<file path="src/rtl/mapper_sel_pkg.sv">
`default_nettype none
// ============================================================================
//  Module      : mapper_sel_pkg
//  Description : Shared definitions for the NES mapper selector: FSM state
//                encodings, the "unsupported mapper" slot code and the
//                power-on contents of the mapper-number -> slot table.
//  Revision    : 1.0 - initial release
// ============================================================================
package mapper_sel_pkg;

    // Selector FSM encodings (values are visible on the state output)
    localparam logic [1:0] c_ST_NONE  = 2'd0;
    localparam logic [1:0] c_ST_RUN   = 2'd1;
    localparam logic [1:0] c_ST_DRAIN = 2'd2;
    localparam logic [1:0] c_ST_SWRST = 2'd3;

    // Table entry meaning "no slot implements this mapper"
    localparam logic [4:0] c_SLOT_UNSUP = 5'd31;

    // Built-in mapper -> slot assignments restored on reset
    localparam logic [7:0] c_MAP_NROM  = 8'd0;
    localparam logic [7:0] c_MAP_MMC1  = 8'd1;
    localparam logic [7:0] c_MAP_MMC3  = 8'd4;
    localparam logic [4:0] c_SLOT_NROM = 5'd0;
    localparam logic [4:0] c_SLOT_MMC1 = 5'd1;
    localparam logic [4:0] c_SLOT_MMC3 = 5'd2;

    function automatic logic [4:0] tab_default(input logic [7:0] idx);
        logic [4:0] slot;
        case (idx)
            c_MAP_NROM: slot = c_SLOT_NROM;
            c_MAP_MMC1: slot = c_SLOT_MMC1;
            c_MAP_MMC3: slot = c_SLOT_MMC3;
            default:    slot = c_SLOT_UNSUP;
        endcase
        return slot;
    endfunction

endpackage
`default_nettype wire

</file>
<file path="src/rtl/mapper_tab.sv">
`default_nettype none
// ============================================================================
//  Module      : mapper_tab
//  Description : 256 x 5 mapper-number -> slot table. Synchronous write,
//                two asynchronous read ports, asynchronous reset to the
//                built-in assignments.
//  Ports       : clk, resetn      - clock, async active-low reset
//                we/widx/wslot    - write strobe, entry index, slot value
//                ridx_a/rslot_a   - read port A (index in, slot out)
//                ridx_b/rslot_b   - read port B (index in, slot out)
//  Revision    : 1.0 - initial release
// ============================================================================
module mapper_tab
    import mapper_sel_pkg::*;
#(
    parameter int NSLOT = 4
) (
    input  logic       clk,
    input  logic       resetn,
    input  logic       we,
    input  logic [7:0] widx,
    input  logic [4:0] wslot,
    input  logic [7:0] ridx_a,
    output logic [4:0] rslot_a,
    input  logic [7:0] ridx_b,
    output logic [4:0] rslot_b
);

    localparam logic [5:0] c_NSLOT = 6'(NSLOT);

    logic [4:0] r_tab [256];
    logic       w_wr_ok;

    // Only real slot numbers or the explicit "unsupported" code are stored;
    // anything else would later select a slot that does not exist.
    assign w_wr_ok = we && (({1'b0, wslot} < c_NSLOT) || (wslot == c_SLOT_UNSUP));

    always_ff @(posedge clk or negedge resetn) begin
        if (!resetn) begin
            for (int i = 0; i < 256; i++) begin
                r_tab[i] <= tab_default(8'(i));
            end
        end else if (w_wr_ok) begin
            r_tab[widx] <= wslot;
        end
    end

    assign rslot_a = r_tab[ridx_a];
    assign rslot_b = r_tab[ridx_b];

endmodule
`default_nettype wire

</file>
<file path="src/rtl/mapper_sel.sv">
`default_nettype none
// ============================================================================
//  Module      : mapper_sel
//  Description : Selects one of NSLOT mapper implementations from the iNES
//                header, sequences the switchover (drain the old slot, hold
//                all slots in reset, release the new one) and muxes the
//                active slot's outputs to the console side.
//  Ports       : clk, resetn                    - clock, async active-low reset
//                header, hdrvalid               - iNES header and its valid flag
//                tabwr, tabidx, tabslot         - table write port
//                prgreq, chrreq -> sprgreq/schrreq  gated requests to slots
//                slot_resetn                    - per-slot active-low reset
//                s* inputs                      - per-slot outputs, packed
//                irq..mirr outputs              - active-slot outputs
//                state, err, tmo                - FSM state, unsupported
//                                                 mapper number, sticky timeout
//  Revision    : 1.0 - initial release
// ============================================================================
module mapper_sel
    import mapper_sel_pkg::*;
#(
    parameter int NSLOT    = 4,
    parameter int RSTCYC   = 8,
    parameter int DRAINMAX = 64
) (
    input  logic                  clk,
    input  logic                  resetn,
    input  logic [127:0]          header,
    input  logic                  hdrvalid,
    input  logic                  tabwr,
    input  logic [7:0]            tabidx,
    input  logic [4:0]            tabslot,
    input  logic                  prgreq,
    input  logic                  chrreq,
    output logic                  sprgreq,
    output logic                  schrreq,
    output logic [NSLOT-1:0]      slot_resetn,
    input  logic [NSLOT-1:0]      sirq,
    input  logic [NSLOT-1:0]      sprgack,
    input  logic [NSLOT-1:0]      schrack,
    input  logic [NSLOT-1:0]      spromreq,
    input  logic [NSLOT-1:0]      scromreq,
    input  logic [8*NSLOT-1:0]    sprgrdata,
    input  logic [8*NSLOT-1:0]    schrrdata,
    input  logic [21*NSLOT-1:0]   spromaddr,
    input  logic [21*NSLOT-1:0]   scromaddr,
    input  logic [3*NSLOT-1:0]    smirr,
    output logic                  irq,
    output logic                  prgack,
    output logic                  chrack,
    output logic                  promreq,
    output logic                  cromreq,
    output logic [7:0]            prgrdata,
    output logic [7:0]            chrrdata,
    output logic [20:0]           promaddr,
    output logic [20:0]           cromaddr,
    output logic [2:0]            mirr,
    output logic [1:0]            state,
    output logic [7:0]            err,
    output logic                  tmo
);

    localparam int         c_AW       = (NSLOT > 1) ? $clog2(NSLOT) : 1;
    localparam logic [7:0] c_RST_LAST = 8'(RSTCYC - 1);
    localparam logic [7:0] c_DRN_LAST = 8'(DRAINMAX - 1);
    localparam logic [5:0] c_NSLOT    = 6'(NSLOT);

    // ------------------------------------------------------------------
    // Registered state
    // ------------------------------------------------------------------
    logic [1:0]      r_state;
    logic [c_AW-1:0] r_act;     // slot currently owning the outputs
    logic [7:0]      r_cur;     // mapper number the active slot serves
    logic [7:0]      r_cnt;     // shared SWRST / DRAIN cycle counter
    logic            r_tmo;

    logic [1:0]      w_state_nxt;
    logic [c_AW-1:0] w_act_nxt;
    logic [7:0]      w_cur_nxt;
    logic [7:0]      w_cnt_nxt;
    logic            w_tmo_nxt;

    // ------------------------------------------------------------------
    // Mapper number decode. A non-zero tail in bytes 12..15 marks an
    // old/dirty header whose upper mapper nibble cannot be trusted.
    // ------------------------------------------------------------------
    logic [7:0] w_mapper;
    logic       w_unused_hdr;

    assign w_mapper     = {(header[127:96] != 32'd0) ? 4'd0 : header[63:60], header[55:52]};
    assign w_unused_hdr = ^{header[95:64], header[59:56], header[51:0]};

    // ------------------------------------------------------------------
    // Slot table: port A looks up the live header, port B the latched one
    // ------------------------------------------------------------------
    logic [4:0] w_map_slot;
    logic [4:0] w_cur_slot;
    logic       w_cur_slot_ok;

    mapper_tab #(
        .NSLOT (NSLOT)
    ) u_tab (
        .clk     (clk),
        .resetn  (resetn),
        .we      (tabwr),
        .widx    (tabidx),
        .wslot   (tabslot),
        .ridx_a  (w_mapper),
        .rslot_a (w_map_slot),
        .ridx_b  (r_cur),
        .rslot_b (w_cur_slot)
    );

    // The entry may have been rewritten to "unsupported" after the switch
    // started; in that case act keeps its last legal value.
    assign w_cur_slot_ok = ({1'b0, w_cur_slot} < c_NSLOT);

    // ------------------------------------------------------------------
    // Active-slot mux, driven only by registered act
    // ------------------------------------------------------------------
    logic [NSLOT-1:0] w_act_oh;
    logic             w_m_irq, w_m_prgack, w_m_chrack, w_m_promreq, w_m_cromreq;
    logic [7:0]       w_m_prgrdata, w_m_chrrdata;
    logic [20:0]      w_m_promaddr, w_m_cromaddr;
    logic [2:0]       w_m_mirr;

    always_comb begin
        w_act_oh     = '0;
        w_m_irq      = 1'b0;
        w_m_prgack   = 1'b0;
        w_m_chrack   = 1'b0;
        w_m_promreq  = 1'b0;
        w_m_cromreq  = 1'b0;
        w_m_prgrdata = '0;
        w_m_chrrdata = '0;
        w_m_promaddr = '0;
        w_m_cromaddr = '0;
        w_m_mirr     = '0;
        for (int n = 0; n < NSLOT; n++) begin
            if (int'(r_act) == n) begin
                w_act_oh[n]  = 1'b1;
                w_m_irq      = sirq[n];
                w_m_prgack   = sprgack[n];
                w_m_chrack   = schrack[n];
                w_m_promreq  = spromreq[n];
                w_m_cromreq  = scromreq[n];
                w_m_prgrdata = sprgrdata[8*n +: 8];
                w_m_chrrdata = schrrdata[8*n +: 8];
                w_m_promaddr = spromaddr[21*n +: 21];
                w_m_cromaddr = scromaddr[21*n +: 21];
                w_m_mirr     = smirr[3*n +: 3];
            end
        end
    end

    // ------------------------------------------------------------------
    // FSM: state register
    // ------------------------------------------------------------------
    always_ff @(posedge clk or negedge resetn) begin
        if (!resetn) begin
            r_state <= c_ST_NONE;
            r_act   <= '0;
            r_cur   <= '0;
            r_cnt   <= '0;
            r_tmo   <= 1'b0;
        end else begin
            r_state <= w_state_nxt;
            r_act   <= w_act_nxt;
            r_cur   <= w_cur_nxt;
            r_cnt   <= w_cnt_nxt;
            r_tmo   <= w_tmo_nxt;
        end
    end

    // ------------------------------------------------------------------
    // FSM: next state
    // ------------------------------------------------------------------
    always_comb begin
        w_state_nxt = r_state;
        w_act_nxt   = r_act;
        w_cur_nxt   = r_cur;
        w_cnt_nxt   = r_cnt;
        w_tmo_nxt   = r_tmo;
        case (r_state)
            c_ST_NONE: begin
                w_cnt_nxt = '0;
                if (hdrvalid) begin
                    w_cur_nxt = w_mapper;
                    if (w_map_slot != c_SLOT_UNSUP) begin
                        w_state_nxt = c_ST_SWRST;
                    end
                end
            end
            c_ST_SWRST: begin
                if (w_cur_slot_ok) begin
                    w_act_nxt = w_cur_slot[c_AW-1:0];
                end
                if (r_cnt == c_RST_LAST) begin
                    w_state_nxt = c_ST_RUN;
                    w_cnt_nxt   = '0;
                end else begin
                    w_cnt_nxt = r_cnt + 8'd1;
                end
            end
            c_ST_RUN: begin
                w_cnt_nxt = '0;
                if (!hdrvalid || (w_mapper != r_cur)) begin
                    w_state_nxt = c_ST_DRAIN;
                end
            end
            c_ST_DRAIN: begin
                // A clean drain wins over a timeout in the same cycle
                if (!w_m_promreq && !w_m_cromreq) begin
                    w_state_nxt = c_ST_NONE;
                    w_cnt_nxt   = '0;
                end else if (r_cnt == c_DRN_LAST) begin
                    w_state_nxt = c_ST_NONE;
                    w_cnt_nxt   = '0;
                    w_tmo_nxt   = 1'b1;
                end else begin
                    w_cnt_nxt = r_cnt + 8'd1;
                end
            end
            default: w_state_nxt = c_ST_NONE;
        endcase
    end

    // ------------------------------------------------------------------
    // FSM: outputs. Slot outputs are visible only while a slot is out of
    // reset (RUN/DRAIN); new requests are admitted only in RUN.
    // ------------------------------------------------------------------
    always_comb begin
        sprgreq     = 1'b0;
        schrreq     = 1'b0;
        slot_resetn = '0;
        irq         = 1'b0;
        prgack      = 1'b0;
        chrack      = 1'b0;
        promreq     = 1'b0;
        cromreq     = 1'b0;
        prgrdata    = '0;
        chrrdata    = '0;
        promaddr    = '0;
        cromaddr    = '0;
        mirr        = '0;
        err         = '0;
        case (r_state)
            c_ST_NONE: begin
                if (hdrvalid && (w_map_slot == c_SLOT_UNSUP)) begin
                    err = w_mapper;
                end
            end
            c_ST_RUN, c_ST_DRAIN: begin
                if (r_state == c_ST_RUN) begin
                    sprgreq = prgreq;
                    schrreq = chrreq;
                end
                slot_resetn = w_act_oh;
                irq         = w_m_irq;
                prgack      = w_m_prgack;
                chrack      = w_m_chrack;
                promreq     = w_m_promreq;
                cromreq     = w_m_cromreq;
                prgrdata    = w_m_prgrdata;
                chrrdata    = w_m_chrrdata;
                promaddr    = w_m_promaddr;
                cromaddr    = w_m_cromaddr;
                mirr        = w_m_mirr;
            end
            default: ;
        endcase
    end

    assign state = r_state;
    assign tmo   = r_tmo;

endmodule
`default_nettype wire

</file>
<file path="config.mk">
export PLATFORM = asap7
export DESIGN_NAME = mapper_sel
export DESIGN_NICKNAME = d
export VERILOG_FILES = /design/src/rtl/mapper_sel_pkg.sv /design/src/rtl/mapper_tab.sv /design/src/rtl/mapper_sel.sv
export SDC_FILE = /design/constraint.sdc
export NUM_CORES = 2
export LEC_CHECK = 0
export ABC_AREA = 0
export BUFFER_PORTS_ARGS = -buffer_cell BUFx3_ASAP7_75t_R
export CORE_MARGIN = 2
export CORE_UTILIZATION = 60
export CORNER = TC
export DETAILED_ROUTE_END_ITERATION = 10
export PLACE_DENSITY = 0.86
export SLEW_MARGIN = 40
export SYNTH_ARGS = -nofsm -noshare
export SYNTH_HDL_FRONTEND = slang
export SYNTH_SLANG_ARGS = --single-unit
</file>
<file path="constraint.sdc">
# times in ps, capacitances in fF
create_clock -name clk -period 1271 [get_ports clk]
set_input_delay 254.2 -clock clk [delete_from_list [all_inputs] [get_ports clk]]
set_output_delay 254.2 -clock clk [all_outputs]
set_load 0.5 [all_outputs]
</file>
==> impl_results.md <==
* Gr busiest metal: M2
* Vias in the first global route at 79.6k
* Ranking of synthesized cells by area: DFFASRHQNx1 42%, NAND2x1 7.6%, OA211x2 7.0%
* Rel. slew slack at 0.242
* Die H at 48.2 µm
* Fin Setup TNS at 0 ps
* Skew final at 10.9 ps
* M2 Use GR at 0.371
* Sequential area share after synthesis at 0.421
* Arr. time, crit path at 849 ps
* Flops & latches, synth at 1301
* Final period util at 0.868
* Io pins at 494
* Gpl congestion at 0.662
* Highest clock rate at 907 MHz
* Gr usage total at 0.166
* Final max-slew violation count at 0
* Largest net degree at the start of global routing at 140
* Post-CTS sizing at 0
* Kind of critical path: in2out
* CP required at 1017 ps
* Die area at 0.00232 mm²
* Num Clock Sinks at 1301
* Slew at the pin closest to its max-slew limit at 243 ps
* Worst Path Max Fanout at 57
* Reg2Reg Depth at 14
* R2r setup slk at 586 ps
* Initial cell density of the core at 0.603
* Post-synth ARST share at 1.00
* CTS tree: done
* Max incr delay on CP at 69 ps
* Reg clk slew, reported paths at 16 ps
* N_diodes at 0
* Insertion delay to the later sink of the worst-skew pair at 103 ps
* Tmin final at 1103 ps
* Global-route wire length before repair at 48.3 mm
* Routed vias/inst at 8.92
* CP Capture Point: err[1]
* Area of the core at 0.00194 mm²
* CP endpoint kind: output pin
* M3 Use GR at 0.335
* Mean Syn Cell Area at 0.137 µm²
* HPWL after detailed placement at 22.5 mm
* Reg2reg end: r_act[0]
* GR Util M4 at 0.0667
* CTS Buf Count at 71
* Share of layout cells above drive strength 1 at 0.263
* Prevailing post-synth register cell: DFFASRHQNx1
* Leakage power at 1120 nW
* Iter 0 DRT Violations at 2965
* Status: finished, final reports clean
* Crit. Startpoint: header[52]
* Via count at 92.1k
* Synthesis-to-finish area growth at 11.4%
* R2r startpoint: r_cur[1]
* CTS Root Cell: BUFx16f
* Share of the synthesized area in the top cell type at 0.421
* Pwr Total at 3.64 mW
* Peak VDD IR at 2.03 mV
* Port bufs at 405
* Synth Instances at 8572
* Antenna Violating Nets Remaining at 0
* Die X at 48.2 µm
* Hold Buf Count CTS at 0
* Hold Path Class: reg2reg
* Final setup vio count at 0
* Pre-antenna DRT Iters at 8
* Setup crit start kind: primary input
* Hold Vio Cnt, Final at 0
* Drt wl/cell at 3.24 µm
* Crit path top cell by count: OA211x2
* Row Count at 163
* Worst path cell trace: BUFx12, INVx8, BUFx24, BUFx6f, OA211x2, OA211x2, OA33x2, AO32x1, AO21x1, AO211x2, OA211x2, AND2x2, BUFx3
* Syn. warnings at 1
* H-tree depth at 3
* DRC viols at 0
* Power density over cell area at 2790 mW/mm²
* MaxCap Viol Count at 0
* Library cells used by synthesis at 43
* DRT Wirelength at 33.4 mm
* Netlist Area Pre-Place at 0.00117 mm²
* GR Overflow Total at 0
* Synth area leader: DFFASRHQNx1
* RSZ-0062 raised after global routing: false
* Slowest CP cell: BUFx6f
* Bufs on Longest Clock Path at 3
* Fin nets at 10.3k
* Postcts setup bufs at 0
==> worst min-delay path by stage <==
stage / to / slack, ps / depth (start not counted) / startpoint
6_report: u_tab.r_tab[144] / 57 / 1 / u_tab.r_tab[144]
4_1_cts: u_tab.r_tab[144] / 57 / 1 / u_tab.r_tab[144]
3_5_place_dp: u_tab.r_tab[167] / 57 / 1 / u_tab.r_tab[167]
2_1_floorplan: u_tab.r_tab[1142] / 55 / 1 / u_tab.r_tab[1142]
5_1_grt: u_tab.r_tab[167] / 59 / 1 / u_tab.r_tab[167]
3_3_place_gp: u_tab.r_tab[29] / 57 / 1 / u_tab.r_tab[29]
==> final cells by class <==
cell class	instances	area (µm²)
Fill cell	8929	638
Multi-Input combinational cell	6085	604
Sequential cell	1301	493
Timing Repair Buffer	623	76.9
Tie cell	1301	56.9
Clock buffer	102	35.9
Inverter	479	21.4
Tap cell	408	11.9
Clock inverter	26	3.38
==> metrics by stage <==
step	instances	hold slack [ps]	setup WS, ps	area (µm²)	utilization
global route	10300	58.5	169	1300	0.671
global placement	10100	56.9	189	1240	0.638
floorplan	9872	55.1	407	1230	-
CTS	10300	57.2	194	1290	0.663
finish	10300	57.1	168	1300	0.671
detailed placement	10200	57.2	194	1250	0.643
==> cells in the final DEF, fill, tap and decap left out, drive strengths merged, types with 288 or more instances in the layout <==
cell type and instances:
AND3 377, NOR2 430, TIEHI 1301, OR3 288
AOI21 527, NAND2 1018, AO21 936, OAI21 294
INV 501, BUF 725, AND2 601, OA21 341
OA211 705, DFFASRHQN 1301
==> registers in the layout (all words and copies together) (netlist names) <==
register     flops
r_act            2
r_cnt            8
r_cur            8
state            2
tmo              1
u_tab.r_tab   1280
==> synth_stat cells (2+ instances only) <==
library cell	n
BUFx2	672
OA22x2	3
AND3x1	377
AOI22x1	16
OR5x1	43
AND4x1	27
OR4x1	58
AO33x2	7
AOI21x1	527
OR3x1	288
AOI221x1	14
OA33x2	4
AO32x1	18
AO22x1	5
XNOR2x2	7
BUFx6f	3
INVx1	476
OA21x2	341
AOI211x1	101
AO222x2	3
AO21x1	936
OAI21x1	294
AND5x1	16
NAND3x1	4
OA31x2	5
NAND2x1	1018
BUFx3	30
OAI22x1	37
INVx2	3
OA211x2	705
XOR2x2	4
AND2x2	601
NOR2x1	430
OA221x2	2
DFFASRHQNx1	1301
OR2x2	162
AO221x1	28
==> per-layer routing <==
metal	routed length (µm)	vias to the layer above
M7	5	-
M6	29	2
M5	1380	26
M4	7190	837
M3	16100	10600
M2	8690	49600
M1	-	31000
==> critical path: cells and delay by family <==
kind / cells / cell delay (ps)
buf+inv: 5 / 197
compound gates: 7 / 275
simple gates: 1 / 29
==> power breakdown <==
group          switching, mW  total, mW  internal [mW]
combinational          0.797       1.48          0.687
clock                  0.448       1.09          0.641
sequential            0.0281       1.07           1.04
==> cell families (layout without fill, tap and decap cells) <==
group           Yosys count  after routing  share of synthesized area
compound gates         3049           3049                      0.286
xor+xnor                 11             11                    0.00151
buf+inv                1185           1230                     0.0625
flops                  1301           1301                      0.421
other cells               1           1301                  0.0000374
simple gates           3025           3025                      0.229
Power figures use the tool's default switching activity.
